--- src/rtl/alu_exec_ctrl.sv ---
// alu_exec_ctrl: execution controller wrapped around the combinational 8-bit ALU.
//
// Accepts one operation at a time over in_valid/in_ready and latches the operands.
// The latched operands drive the ALU for one EXEC cycle. The ALU result and flags are
// captured into acc/flags, then held in DONE until out_ready. In DONE, a new operation
// can be accepted in the same cycle that the previous result is consumed.
//
// Ports:
//   clk, rst             clock, synchronous active-high reset
//   in_valid/in_ready    upstream handshake; in_op, in_a, in_b, in_use_acc, in_use_carry
//   alu_a/b/opcode/cin   ALU operand drive (always from the operand registers)
//   alu_result/zero/carry/overflow/negative  ALU outputs
//   acc, flags {Z,C,V,N}, out_err            result registers
//   out_valid/out_ready  downstream handshake
//   busy                 controller not idle
//
// Optional feature: define ALU_EXEC_CTRL_CARRY_CHAIN_EN so that in_use_carry selects the
// stored C flag as the ALU carry-in (ADC/SBC-style multi-byte chains). When the macro is
// undefined, the carry-in is always 0.

module alu_exec_ctrl #(
    parameter int unsigned DATA_W = 8
) (
    input  logic              clk,
    input  logic              rst,
    input  logic              in_valid,
    output logic              in_ready,
    input  logic [3:0]        in_op,
    input  logic [DATA_W-1:0] in_a,
    input  logic [DATA_W-1:0] in_b,
    input  logic              in_use_acc,
    input  logic              in_use_carry,
    output logic [DATA_W-1:0] alu_a,
    output logic [DATA_W-1:0] alu_b,
    output logic [3:0]        alu_opcode,
    output logic              alu_cin,
    input  logic [DATA_W-1:0] alu_result,
    input  logic              alu_zero,
    input  logic              alu_carry,
    input  logic              alu_overflow,
    input  logic              alu_negative,
    output logic [DATA_W-1:0] acc,
    output logic [3:0]        flags,
    output logic              out_valid,
    input  logic              out_ready,
    output logic              out_err,
    output logic              busy
);

    typedef enum logic [1:0] {
        StIdle,
        StExec,
        StDone
    } state_e;

    state_e state_q, state_d;

    logic [DATA_W-1:0] op_a_q, op_b_q;
    logic [3:0]        op_code_q;
    logic              op_cin_q;
    logic [DATA_W-1:0] acc_q;
    logic [3:0]        flags_q;
    logic              err_q;

    logic accept;
    logic cin_sel;
    logic op_legal;

`ifdef ALU_EXEC_CTRL_CARRY_CHAIN_EN
    // flags_q already holds the just-completed carry when accepting from DONE.
    assign cin_sel = in_use_carry & flags_q[2];
`else
    logic unused_in_use_carry;
    assign unused_in_use_carry = in_use_carry;
    assign cin_sel = 1'b0;
`endif

    assign op_legal = (op_code_q <= 4'd9);
    assign accept   = in_valid & in_ready;

    always_comb begin
        state_d  = state_q;
        in_ready = 1'b0;
        unique case (state_q)
            StIdle: begin
                in_ready = 1'b1;
                if (in_valid) state_d = StExec;
            end
            StExec: state_d = StDone;
            StDone: begin
                // Direct accept: consuming the result frees the slot this same cycle.
                in_ready = out_ready;
                if (out_ready) state_d = in_valid ? StExec : StIdle;
            end
            default: state_d = StIdle;
        endcase
        if (rst) in_ready = 1'b0;
    end

    always_ff @(posedge clk) begin
        if (rst) begin
            state_q   <= StIdle;
            op_a_q    <= '0;
            op_b_q    <= '0;
            op_code_q <= '0;
            op_cin_q  <= 1'b0;
            acc_q     <= '0;
            flags_q   <= '0;
            err_q     <= 1'b0;
        end else begin
            state_q <= state_d;
            if (accept) begin
                op_a_q    <= in_use_acc ? acc_q : in_a;
                op_b_q    <= in_b;
                op_code_q <= in_op;
                op_cin_q  <= cin_sel;
            end
            if (state_q == StExec) begin
                if (op_legal) begin
                    acc_q   <= alu_result;
                    flags_q <= {alu_zero, alu_carry, alu_overflow, alu_negative};
                    err_q   <= 1'b0;
                end else begin
                    err_q   <= 1'b1;
                end
            end
        end
    end

    assign alu_a      = op_a_q;
    assign alu_b      = op_b_q;
    assign alu_opcode = op_code_q;
    assign alu_cin    = op_cin_q;
    assign acc        = acc_q;
    assign flags      = flags_q;
    assign out_err    = err_q;
    assign out_valid  = (state_q == StDone);
    assign busy       = (state_q != StIdle);

endmodule
--- config.mk ---
export PLATFORM = asap7
export DESIGN_NAME = alu_exec_ctrl
export DESIGN_NICKNAME = d
export VERILOG_FILES = /design/src/rtl/alu_exec_ctrl.sv
export SDC_FILE = /design/constraint.sdc
export NUM_CORES = 1
export LEC_CHECK = 0
export BUFFER_PORTS_ARGS = -buffer_cell BUFx4_ASAP7_75t_R
export CORE_ASPECT_RATIO = 1.4
export CORE_MARGIN = 0.75
export CORE_UTILIZATION = 44
export CORNER = TC
export CTS_CLUSTER_DIAMETER = 15
export DETAILED_ROUTE_END_ITERATION = 7
export PLACE_DENSITY = 0.78
export SYNTH_ARGS = -nofsm -noshare
export SYNTH_HDL_FRONTEND = slang
export SYNTH_SLANG_ARGS = --single-unit
export TNS_END_PERCENT = 20
--- constraint.sdc ---
# times in ps, capacitances in fF
create_clock -name clk -period 250 [get_ports clk]
set_clock_uncertainty 10 [all_clocks]
set_input_delay 50 -clock clk [delete_from_list [all_inputs] [get_ports clk]]
set_output_delay 50 -clock clk [all_outputs]
set_load 5 [all_outputs]
--- asap7_excerpts/config.mk ---
# Excerpt of asap7/config.mk
# A value set with ?= is a default, which the design's own settings replace.
export DONT_USE_CELLS          = *x1p*_ASAP7* *xp*_ASAP7*
export DONT_USE_CELLS          += SDF* ICG*
export IO_PLACER_H             ?= M4
export IO_PLACER_V             ?= M5
export MIN_ROUTING_LAYER       ?= M2
export MIN_CLK_ROUTING_LAYER   ?= M4
export MAX_ROUTING_LAYER       ?= M7
--- asap7_excerpts/tech.lef ---
# Excerpt of asap7/lef/asap7_tech_1x_201209.lef
LAYER M2
  TYPE ROUTING ;
  DIRECTION HORIZONTAL ;
  WIDTH 0.018 ;
  PITCH 0.045 0.036 ;
END M2
LAYER M3
  TYPE ROUTING ;
  DIRECTION VERTICAL ;
  PITCH 0.036 ;
  WIDTH 0.018 ;
END M3
LAYER M4
  TYPE ROUTING ;
  DIRECTION HORIZONTAL ;
  PITCH 0.048 ;
  WIDTH 0.024 ;
END M4
LAYER M5
  TYPE ROUTING ;
  DIRECTION VERTICAL ;
  PITCH 0.048 ;
  WIDTH 0.024 ;
END M5
LAYER M6
  TYPE ROUTING ;
  DIRECTION HORIZONTAL ;
  PITCH 0.064 ;
  WIDTH 0.032 ;
END M6
LAYER M7
  TYPE ROUTING ;
  DIRECTION VERTICAL ;
  PITCH 0.064 ;
  WIDTH 0.032 ;
  TYPE ROUTING ;
  DIRECTION VERTICAL ;
END M7
# Excerpt of asap7/lef/asap7sc7p5t_28_R_1x_220121a.lef
SITE asap7sc7p5t
  CLASS CORE ;
  SIZE 0.054 BY 0.270 ;
END asap7sc7p5t
--- asap7_excerpts/setRC.tcl ---
# Excerpt of asap7/setRC.tcl
# Resistance in kohm and capacitance in fF, per um of wire. Final timing uses extracted values instead.
set_layer_rc -layer M2 -resistance 4.62311E-02 -capacitance 1.84542E-01
set_layer_rc -layer M3 -resistance 3.63251E-02 -capacitance 1.53955E-01
set_layer_rc -layer M4 -resistance 2.03083E-02 -capacitance 1.89434E-01
set_layer_rc -layer M5 -resistance 1.93005E-02 -capacitance 1.71593E-01
set_layer_rc -layer M6 -resistance 1.18619E-02 -capacitance 1.76146E-01
set_layer_rc -layer M7 -resistance 1.25311E-02 -capacitance 1.47030E-01
set_wire_rc -signal -resistance 3.23151E-02 -capacitance 1.73323E-01
set_wire_rc -clock -resistance 5.13971E-02 -capacitance 1.44549E-01
--- asap7_excerpts/cells.lib ---
/* Parts of the Liberty data used for synthesis and timing (excerpt, values as in the source). It
   holds, for a selection of cell families, the type with the most instances after synthesis of run
   1. It also covers part of the worst setup path after layout of run 1. Some of that path's arcs
   have their delay table, in full. Where several tables fit an arc's edges, the slowest sets its
   delay; tables that set no delay on this path are left out. The other tables are samples, cut to
   their first index points. Units and nominal conditions, the same in each file, are given once.
   Everything else is left out. */
/* asap7/lib/NLDM/asap7sc7p5t_INVBUF_RVT_TT_nldm_220122.lib.gz */
library (asap7sc7p5t_INVBUF_RVT_TT_nldm_211120) {
  delay_model : table_lookup;
  capacitive_load_unit (1,ff);
  leakage_power_unit : "1pW";
  time_unit : "1ps";
  voltage_unit : "1V";
  input_threshold_pct_fall : 50;
  input_threshold_pct_rise : 50;
  nom_temperature : 25;
  nom_voltage : 0.7;
  output_threshold_pct_fall : 50;
  output_threshold_pct_rise : 50;
  slew_lower_threshold_pct_fall : 10;
  slew_lower_threshold_pct_rise : 10;
  slew_upper_threshold_pct_fall : 90;
  slew_upper_threshold_pct_rise : 90;
  operating_conditions (PVT_0P7V_25C) {
    process : 1;
    temperature : 25;
    voltage : 0.7;
  }
  cell (INVx1_ASAP7_75t_R) {
    area : 0.04374;
    leakage_power () {
      value : 51.1588;
    }
    pin (Y) {
      direction : output;
      function : "!A";
    }
    pin (A) {
      direction : input;
      capacitance : 0.619928;
    }
  }
}
/* asap7/lib/NLDM/asap7sc7p5t_OA_RVT_TT_nldm_211120.lib.gz */
library (asap7sc7p5t_OA_RVT_TT_nldm_211120) {
  lu_table_template (delay_template_7x7_x1) {
    variable_1 : input_net_transition;
    variable_2 : total_output_net_capacitance;
  }
  cell (OA211x2_ASAP7_75t_R) {
    area : 0.11664;
    leakage_power () {
      value : 158.446;
    }
    pin (Y) {
      direction : output;
      function : "(A1 * B * C) + (A2 * B * C)";
      timing () {
        related_pin : "B";
        timing_sense : positive_unate;
        timing_type : combinational;
        when : "(A1 * A2 * C)";
        cell_fall (delay_template_7x7_x1) {
          index_1 ("5, 10, 20, 40, 80, 160, 320");
          index_2 ("1.44, 2.88, 5.76, 11.52, 23.04, 46.08, 92.16");
          values ( \
            "35.09, 39.0991, 45.5272, 56.2338, 75.6081, 113.393, 188.486", \
            "36.8354, 40.8781, 47.2683, 57.9714, 77.4708, 115.231, 190.341", \
            "40.1358, 44.159, 50.5925, 61.3056, 80.8182, 118.601, 193.693", \
            "47.7278, 51.6978, 58.1822, 68.9126, 88.4301, 126.244, 201.343", \
            "61.6576, 65.7377, 72.195, 82.9658, 102.491, 140.269, 215.308", \
            "82.877, 87.5061, 94.5731, 105.796, 125.486, 163.275, 238.28", \
            "113.474, 118.779, 126.622, 138.773, 158.961, 196.839, 271.905" \
          );
        }
      }
    }
    pin (A1) {
      direction : input;
      capacitance : 0.488092;
    }
    pin (A2) {
      direction : input;
      capacitance : 0.516908;
    }
    pin (B) {
      direction : input;
      capacitance : 0.393812;
    }
    pin (C) {
      direction : input;
      capacitance : 0.404454;
    }
  }
}
/* asap7/lib/NLDM/asap7sc7p5t_SEQ_RVT_TT_nldm_220123.lib */
library (asap7sc7p5t_SEQ_RVT_TT_nldm_220123) {
  power_lut_template (passive_power_template_7x1) {
    variable_1 : input_transition_time;
  }
  cell (DFFHQNx1_ASAP7_75t_R) {
    area : 0.2916;
    leakage_power () {
      value : 229.737;
    }
    pin (QN) {
      direction : output;
      function : "IQN";
    }
    pin (CLK) {
      direction : input;
      capacitance : 0.474736;
      internal_power () {
        when : "(!D * !QN)";
        fall_power (passive_power_template_7x1) {
          index_1 ("5, 10, 20");
          values ( \
            "0.573837, 0.570405, 0.564506" \
          );
        }
      }
    }
    pin (D) {
      direction : input;
      capacitance : 0.558822;
    }
    ff (IQN,IQNN) {
      clocked_on : "CLK";
      next_state : "!D";
    }
  }
}
/* asap7/lib/NLDM/asap7sc7p5t_SIMPLE_RVT_TT_nldm_211120.lib.gz */
library (asap7sc7p5t_SIMPLE_RVT_TT_nldm_211120) {
  lu_table_template (delay_template_7x7_x1) {
    variable_1 : input_net_transition;
    variable_2 : total_output_net_capacitance;
  }
  cell (NAND2x1_ASAP7_75t_R) {
    area : 0.08748;
    leakage_power () {
      value : 91.2355;
    }
    pin (Y) {
      direction : output;
      function : "(!A) + (!B)";
    }
    pin (A) {
      direction : input;
      capacitance : 0.990183;
    }
    pin (B) {
      direction : input;
      capacitance : 0.990331;
    }
  }
  cell (OR2x2_ASAP7_75t_R) {
    area : 0.08748;
    leakage_power () {
      value : 150.186;
    }
    pin (Y) {
      direction : output;
      function : "(A) + (B)";
      timing () {
        related_pin : "A";
        timing_sense : positive_unate;
        timing_type : combinational;
        cell_fall (delay_template_7x7_x1) {
          index_1 ("5, 10, 20, 40, 80, 160, 320");
          index_2 ("1.44, 2.88, 5.76, 11.52, 23.04, 46.08, 92.16");
          values ( \
            "23.2918, 26.7255, 32.4017, 42.4112, 61.4513, 99.0137, 173.956", \
            "24.6665, 28.09, 33.7801, 43.8243, 62.8844, 100.444, 175.38", \
            "27.2694, 30.695, 36.3814, 46.4346, 65.4767, 103.042, 177.969", \
            "31.9169, 35.3714, 41.1203, 51.1075, 70.1353, 107.706, 182.579", \
            "38.7276, 42.3863, 48.3044, 58.5858, 77.6791, 115.239, 190.132", \
            "48.0485, 51.9842, 58.2556, 68.774, 88.0652, 125.72, 200.74", \
            "60.8858, 65.2665, 72.0401, 82.9915, 102.564, 140.017, 214.952" \
          );
        }
      }
    }
    pin (A) {
      direction : input;
      capacitance : 0.506717;
    }
    pin (B) {
      direction : input;
      capacitance : 0.520764;
    }
  }
}
# --- Use of the excerpt's cells after synthesis of run 1 ---
synth_cell_usage:
  columns: ["cell", "n", "total_area_um2"]
  rows:
  - ["INVx1", 40, 1.750]
  - ["DFFHQNx1", 35, 10.206]
  - ["OA211x2", 28, 3.266]
  - ["NAND2x1", 20, 1.750]
  - ["OR2x2", 10, 0.875]
  - ["other types (12)", 41, 4.228]
  - ["all cells", 174, 22.074]

# --- Slew, load and delay along the final worst setup path of run 1 ---
# With extracted wires. A load is pins plus wire; the timer also models wire resistance, so a delay can differ from the table's value at that load.
layout_path_start:
  path_type: "reg2reg"
  launch_clock_arrival_ps: 49.8
layout_arcs:
  columns: ["cell", "arc", "edges", "wire_delay_in_ps", "input_slew_ps", "fanout", "output_load_fF", "arc_delay_ps"]
  rows:
  - ["DFFHQNx1", "CLK -> QN", "rise -> rise", 0.0, 29.8, 3, 2.02, 62.5]
  - ["BUFx3", "A -> Y", "rise -> rise", 0.1, 30.1, 3, 2.94, 25.4]
  - ["NOR2x1", "B -> Y", "rise -> fall", 0.2, 13.6, 1, 0.70, 9.9]
  - ["OR4x1", "D -> Y", "fall -> fall", 0.1, 10.9, 4, 4.27, 53.6]
  - ["BUFx3", "A -> Y", "fall -> fall", 0.5, 39.9, 4, 3.80, 31.7]
  - ["OR2x2", "A -> Y", "fall -> fall", 0.3, 14.4, 1, 0.48, 23.5]
  - ["OA211x2", "B -> Y", "fall -> fall", 0.0, 7.9, 1, 0.59, 33.7]
layout_path_end:
  t_arrival_ps: 291.5
  required_time_ps: 288.4
  setup_slack_ps: -3.2

==> results of run 1 <==
-- synthesized netlist by cell type, drive strengths merged --
cell	number	area, um^2
NAND2	20	1.750
OA211	28	3.266
AOI21	1	0.1166
OR4	1	0.1021
TIELO	1	0.04374
OR2	10	0.8748
OA21	2	0.2041
NOR2	3	0.2624
OR3	2	0.1750
DFFHQN	35	10.21
AOI211	8	1.400
AND3	5	0.4374
BUF	12	0.9623
AO21	4	0.3499
AND2	2	0.1750
INV	40	1.750
-- through the flow --
step           utilization (%)  cell area [um^2]  setup slack (ps)  std cells
2_1_floorplan                -             22.09             9.169        174
3_3_place_gp             64.70             31.13             2.659        303
3_5_place_dp             64.70             31.13             1.319        303
4_1_cts                  66.42             31.96            0.8587        312
5_1_grt                  67.58             32.51            -6.972        316
6_report                 67.58             32.51            -3.185        316
-- flip-flops by register name, indices dropped and copies added, names as in the netlist --
| register | count |
|---|---|
| state_q | 2 |
| alu_b | 8 |
| flags | 4 |
| alu_a | 8 |
| acc | 8 |
| out_err | 1 |
| alu_opcode | 4 |
-- cell type report --
type	count	area (um^2)
Tap cell	60	1.750
Multi-Input combinational cell	86	9.113
Clock buffer	8	0.6707
Tie cell	1	0.04374
Sequential cell	35	10.21
Fill cell	272	15.60
Inverter	40	1.779
Timing Repair Buffer	86	8.952
-- cells in the final DEF (no fill, tap or decap), drive strengths merged --
cell | Yosys | layout
OA21 | 2 | 2
OA211 | 28 | 28
AO21 | 4 | 4
BUF | 12 | 94
OR4 | 1 | 1
AND2 | 2 | 2
NAND2 | 20 | 20
INV | 40 | 40
AND3 | 5 | 5
DFFHQN | 35 | 35
OR3 | 2 | 2
OR2 | 10 | 10
TIELO | 1 | 1
AOI21 | 1 | 1
AOI211 | 8 | 8
NOR2 | 3 | 3
-- critical path: cells and delay by family (launching register included) --
family                 cells  cell delay (ps)
AOI/OAI and AO/OA          1               34
buffers and inverters      2               57
DFF                        1               63
and+or+nand+nor            3               87
-- routing by layer --
layer  GRT usage [%]  up-vias
M1                 -      717
M2             14.64      860
M3             15.02       92
M4             2.832       50
M5             5.100        0
M6                 0        0
M7                 0        -
-- cells by family after synthesis --
group,after synthesis,synth area share [%]
AO/OA/AOI/OAI,43,24.17
buffers and inverters,52,12.29
flip-flops,35,46.24
other,1,0.1982
AND/OR/NAND/NOR,43,17.11
-- where the power goes --
part | switching, mW | internal, mW | total [mW]
Combinational | 0.0515 | 0.0561 | 0.108
Sequential | 0.00733 | 0.180 | 0.188
Clock | 0.0525 | 0.0388 | 0.0913
-- repair_timing --
item	in CTS	in global routing
gates resized for setup	3	7
cloned	0	1
setup buffers	1	3
setup endpoints to repair	2	20
pin swaps	2	6
-- path summary, 6_finish.rpt --
path                   endpoint  slack (ps)       start
setup / recovery  alu_opcode[0]          -3  state_q[1]
setup reg to reg  alu_opcode[0]          -3  state_q[1]
hold / removal    alu_opcode[1]          14    in_op[1]
hold reg to reg        alu_a[0]          47    alu_a[0]
==> flow_metrics.env, run 1 <==
export IMPL_status="complete, but fails checks"
export IMPL_violations="setup timing"
export IMPL_vias=1719
export IMPL_syn2layout_area_growth_pct=47.29
export IMPL_routed_wl_m3_um=205
export IMPL_whs_path_depth=2
export IMPL_timing_final_hold_violations=0
export IMPL_holdBufCountCts=0
export IMPL_overflow=0
export IMPL_syn_area_um2=22.07
export IMPL_first_iter_violations=39
export IMPL_gp_congestion=0.4950
export IMPL_drive_above_1_share_pct=53.91
export IMPL_synth_seq_cells=35
export IMPL_via_per_inst=5.440
export IMPL_syn_num_nets=212
export IMPL_rsz0062_at_grt="yes"
export IMPL_whs_ps=14.17
export IMPL_drv_slew=0
export IMPL_clockBufferDepth=2
export IMPL_fin_crit_ps=253.2
export IMPL_setup_viol=5
export IMPL_grt_start_max_net_pins=26
export IMPL_grt_usage_pct=7.646
export IMPL_fp_dieH_um=9.880
export IMPL_path_clk_slew_ps=30
export IMPL_required_ps=288
export IMPL_yosysSeqAreaShare_pct=46.24
export IMPL_crit_fanout=4
export IMPL_die_width_um=7.486
export IMPL_crit_top_cell="BUFx3"
export IMPL_antenna_left=0
export IMPL_wl_per_cell_um=1.370
export IMPL_worstSetupEndpointType="flop"
export IMPL_grt_pass1_wl_um=730
export IMPL_start_util_pct=45.88
export IMPL_diodes=0
export IMPL_drc=0
export IMPL_port_buffers=72
export IMPL_clk_root_buffer_cell="BUFx2"
export IMPL_fin_setup_tns_ps=-9.195
export IMPL_ys_types=17
export IMPL_worstPathArrival_ps=292
export IMPL_core_area_um2=48.11
export IMPL_row_count=30
export IMPL_netlist_instances=174
export IMPL_worst_path_max_delay_cell="DFFHQNx1"
export IMPL_routedLengthm2_um=154
export IMPL_fin_crit_sh_pct=101.3
export IMPL_cp_cell_sequence="BUFx3 > NOR2x1 > OR4x1 > BUFx3 > OR2x2 > OA211x2"
export IMPL_relSlewSlack_pct=83.57
export IMPL_maxCapViolCount=0
export IMPL_insertion_delay_ps=50
export IMPL_start_kind="flop"
export IMPL_tightest_slew_ps=52.59
export IMPL_p_leak_nw=31.75
export IMPL_dieArea_um2=73.96
export IMPL_syn_avg_cell_area_um2=0.1269
export IMPL_worst_hold_path_type="input pin to flop"
export IMPL_reg2regPathDepth=6
export IMPL_power_mw=0.3866
export IMPL_layout_setup_ws_ps=-3.185
export IMPL_cts_htree_levels=2
export IMPL_top_layer_used="M5"
export IMPL_cts_sinks=35
export IMPL_nets=293
export IMPL_yosysWarnings=1
export IMPL_clock_fmax_mhz=3950
export IMPL_ir_drop_mv=2.682
export IMPL_dr_pass1_iters=4
export IMPL_worst_setup_path_type="flop to flop"
export IMPL_grt_pass1_vias=1782
export IMPL_cts_buffers=5
export IMPL_dp_hpwl_um=334.7
export IMPL_wl_m4_um=33
export IMPL_io_pins=75
export IMPL_max_stage_delay_ps=63
export IMPL_wirelength_um=433
export IMPL_p_per_area_mw_per_mm2=11890
export IMPL_cts_tree="done"
(Power assumes the default switching activity.)
==> run 2: changes to the inputs <==
--- a/config.mk
+++ b/config.mk
@@ -7,7 +7,6 @@
 export LEC_CHECK = 0
 export BUFFER_PORTS_ARGS = -buffer_cell BUFx4_ASAP7_75t_R
 export CORE_ASPECT_RATIO = 1.4
-export CORE_MARGIN = 0.75
 export CORE_UTILIZATION = 44
 export CORNER = TC
 export CTS_CLUSTER_DIAMETER = 15
==> run 2 against run 1 <==
  * The run still ends with setup timing unresolved
  * Register-to-register slack hardly changed
  * Core utilization is 0.91 points lower
  * Hold slack worse by 2.8 ps
  * Highest routed layer unchanged
  * First-iteration DRC count is 5.1% higher
  * Routed wire length is 1.4% higher
  * Global-route usage is 0.80 points lower
  * Sequential share of layout area is 0.43 points higher
  * Critical path type unchanged
  * Maximum frequency is 0.13% lower
  * Largest cell class unchanged
  * Critical path depth stayed put
  * Setup slack worse by 0.34 ps
==> flow_metrics.env, run 2 (same netlist as run 1, synthesis figures left out) <==
export IMPL_status="complete, but fails checks"
export IMPL_violations="setup timing"
export IMPL_row_count=30
export IMPL_post_place_ws_ps=1.164
export IMPL_cts_tree="done"
export IMPL_routedLengthm2_um=156
export IMPL_worst_hold_path_type="input pin to flop"
export IMPL_start_kind="flop"
export IMPL_worstPathArrival_ps=292
export IMPL_cts_htree_levels=2
export IMPL_gp_congestion=0.5028
export IMPL_drive_above_1_share_pct=53.17
export IMPL_drc=0
export IMPL_syn2layout_area_growth_pct=45.31
export IMPL_worstSetupEndpointType="flop"
export IMPL_clockBufferDepth=2
export IMPL_setup_viol=9
export IMPL_ir_drop_mv=2.498
export IMPL_rsz0062_at_grt="yes"
export IMPL_grt_pass1_wl_um=726
export IMPL_holdBufCountCts=0
export IMPL_insertion_delay_ps=52
export IMPL_crit_fanout=12
export IMPL_via_per_inst=5.381
export IMPL_tightest_slew_ps=52.11
export IMPL_final_common_cell="BUFx4"
export IMPL_stdcell_count=312
export IMPL_cts_buffers=5
export IMPL_whs_ps=11.40
export IMPL_required_ps=288
export IMPL_first_iter_violations=41
export IMPL_clk_root_buffer_cell="BUFx2"
export IMPL_wl_per_cell_um=1.407
export IMPL_p_leak_nw=30.95
export IMPL_relSlewSlack_pct=83.71
export IMPL_grt_usage_pct=6.845
export IMPL_diodes=0
export IMPL_nets=289
export IMPL_worst_setup_path_type="flop to flop"
export IMPL_maxCapViolCount=0
export IMPL_fin_crit_ps=253.5
export IMPL_die_width_um=7.986
export IMPL_io_pins=75
export IMPL_drv_slew=0
export IMPL_vias=1679
export IMPL_timing_final_hold_violations=0
export IMPL_overflow=0
export IMPL_dieArea_um2=82.89
export IMPL_fin_setup_tns_ps=-23.83
export IMPL_grt_start_max_net_pins=26
export IMPL_dp_cells=303
export IMPL_p_per_area_mw_per_mm2=12010
export IMPL_fp_dieH_um=10.38
export IMPL_cts_sinks=35
export IMPL_start_util_pct=45.88
export IMPL_wirelength_um=439
export IMPL_dr_pass1_iters=4
export IMPL_fin_crit_sh_pct=101.4
export IMPL_wl_m4_um=36
export IMPL_path_clk_slew_ps=33
export IMPL_dp_hpwl_um=343.2
export IMPL_grt_pass1_vias=1640
export IMPL_core_area_um2=48.11
export IMPL_clock_fmax_mhz=3944
export IMPL_routed_wl_m3_um=195
export IMPL_antenna_left=0
export IMPL_mostFrequentLayoutCells="70 x BUFx4, 38 x INVx1, 35 x DFFHQNx1, 28 x OA211x2, 20 x NAND2x1"
export IMPL_port_buffers=72
export IMPL_layout_setup_ws_ps=-3.523
## run 2: changes by cell type in the layout (fill, tap and decap cells not counted), sizes merged
cell	before	now
BUF	94	90
## run 2: final cells by class
type / count / area [um^2]
Inverter: 40 / 1.779
Clock buffer: 8 / 0.6707
Timing Repair Buffer: 82 / 8.515
Sequential cell: 35 / 10.21
Tie cell: 1 / 0.04374
Multi-Input combinational cell: 86 / 9.113
Tap cell: 60 / 1.750
Fill cell: 280 / 16.04
## run 2: report_power, final
group	internal, mW	switching [mW]	leakage [nW]
combinational	0.0545	0.0506	22.4
sequential	0.180	0.00735	7.85
clock	0.0388	0.0536	0.682
## run 2: worst max-delay path, cell delays in order, from the launching register on
cell,delay [ps]
DFFHQNx1,64
BUFx3,26
NOR2x1,12
OR4x1,48
BUFx6f,28
OR2x2,24
OA211x2,34
## run 2: final timing paths
check,to,slack [ps],cells past startpoint,from
min,alu_opcode[2],11,2,in_op[2]
max reg2reg,alu_b[7],-4,6,state_q[1]
min reg2reg,alu_a[0],47,1,alu_a[0]
max,alu_b[7],-4,6,state_q[1]
## run 2: metrics by stage
stage / cell area [um^2] / power, mW / util (%)
6_report: 32.08 / 0.3853 / 66.67
2_1_floorplan: 22.09 / 0.2574 / -
4_1_cts: 31.99 / 0.3876 / 66.48
3_5_place_dp: 31.13 / 0.2992 / 64.70
5_1_grt: 32.08 / 0.3967 / 66.67
3_3_place_gp: 31.13 / 0.2986 / 64.70
## run 2: what timing repair did
action	in CTS	in global routing
pin swaps	2	3
gates resized for setup	4	4
setup buffers	1	0
endpoints found under the setup margin	11	20
## run 2: routing by layer
metal	share of wire [%]	track usage [%]	vias up
M5	11	5.675	0
M7	0	0	-
M1	-	-	709
M6	0	0	0
M3	44	12.10	106
M4	8.2	2.983	48
M2	36	13.37	816
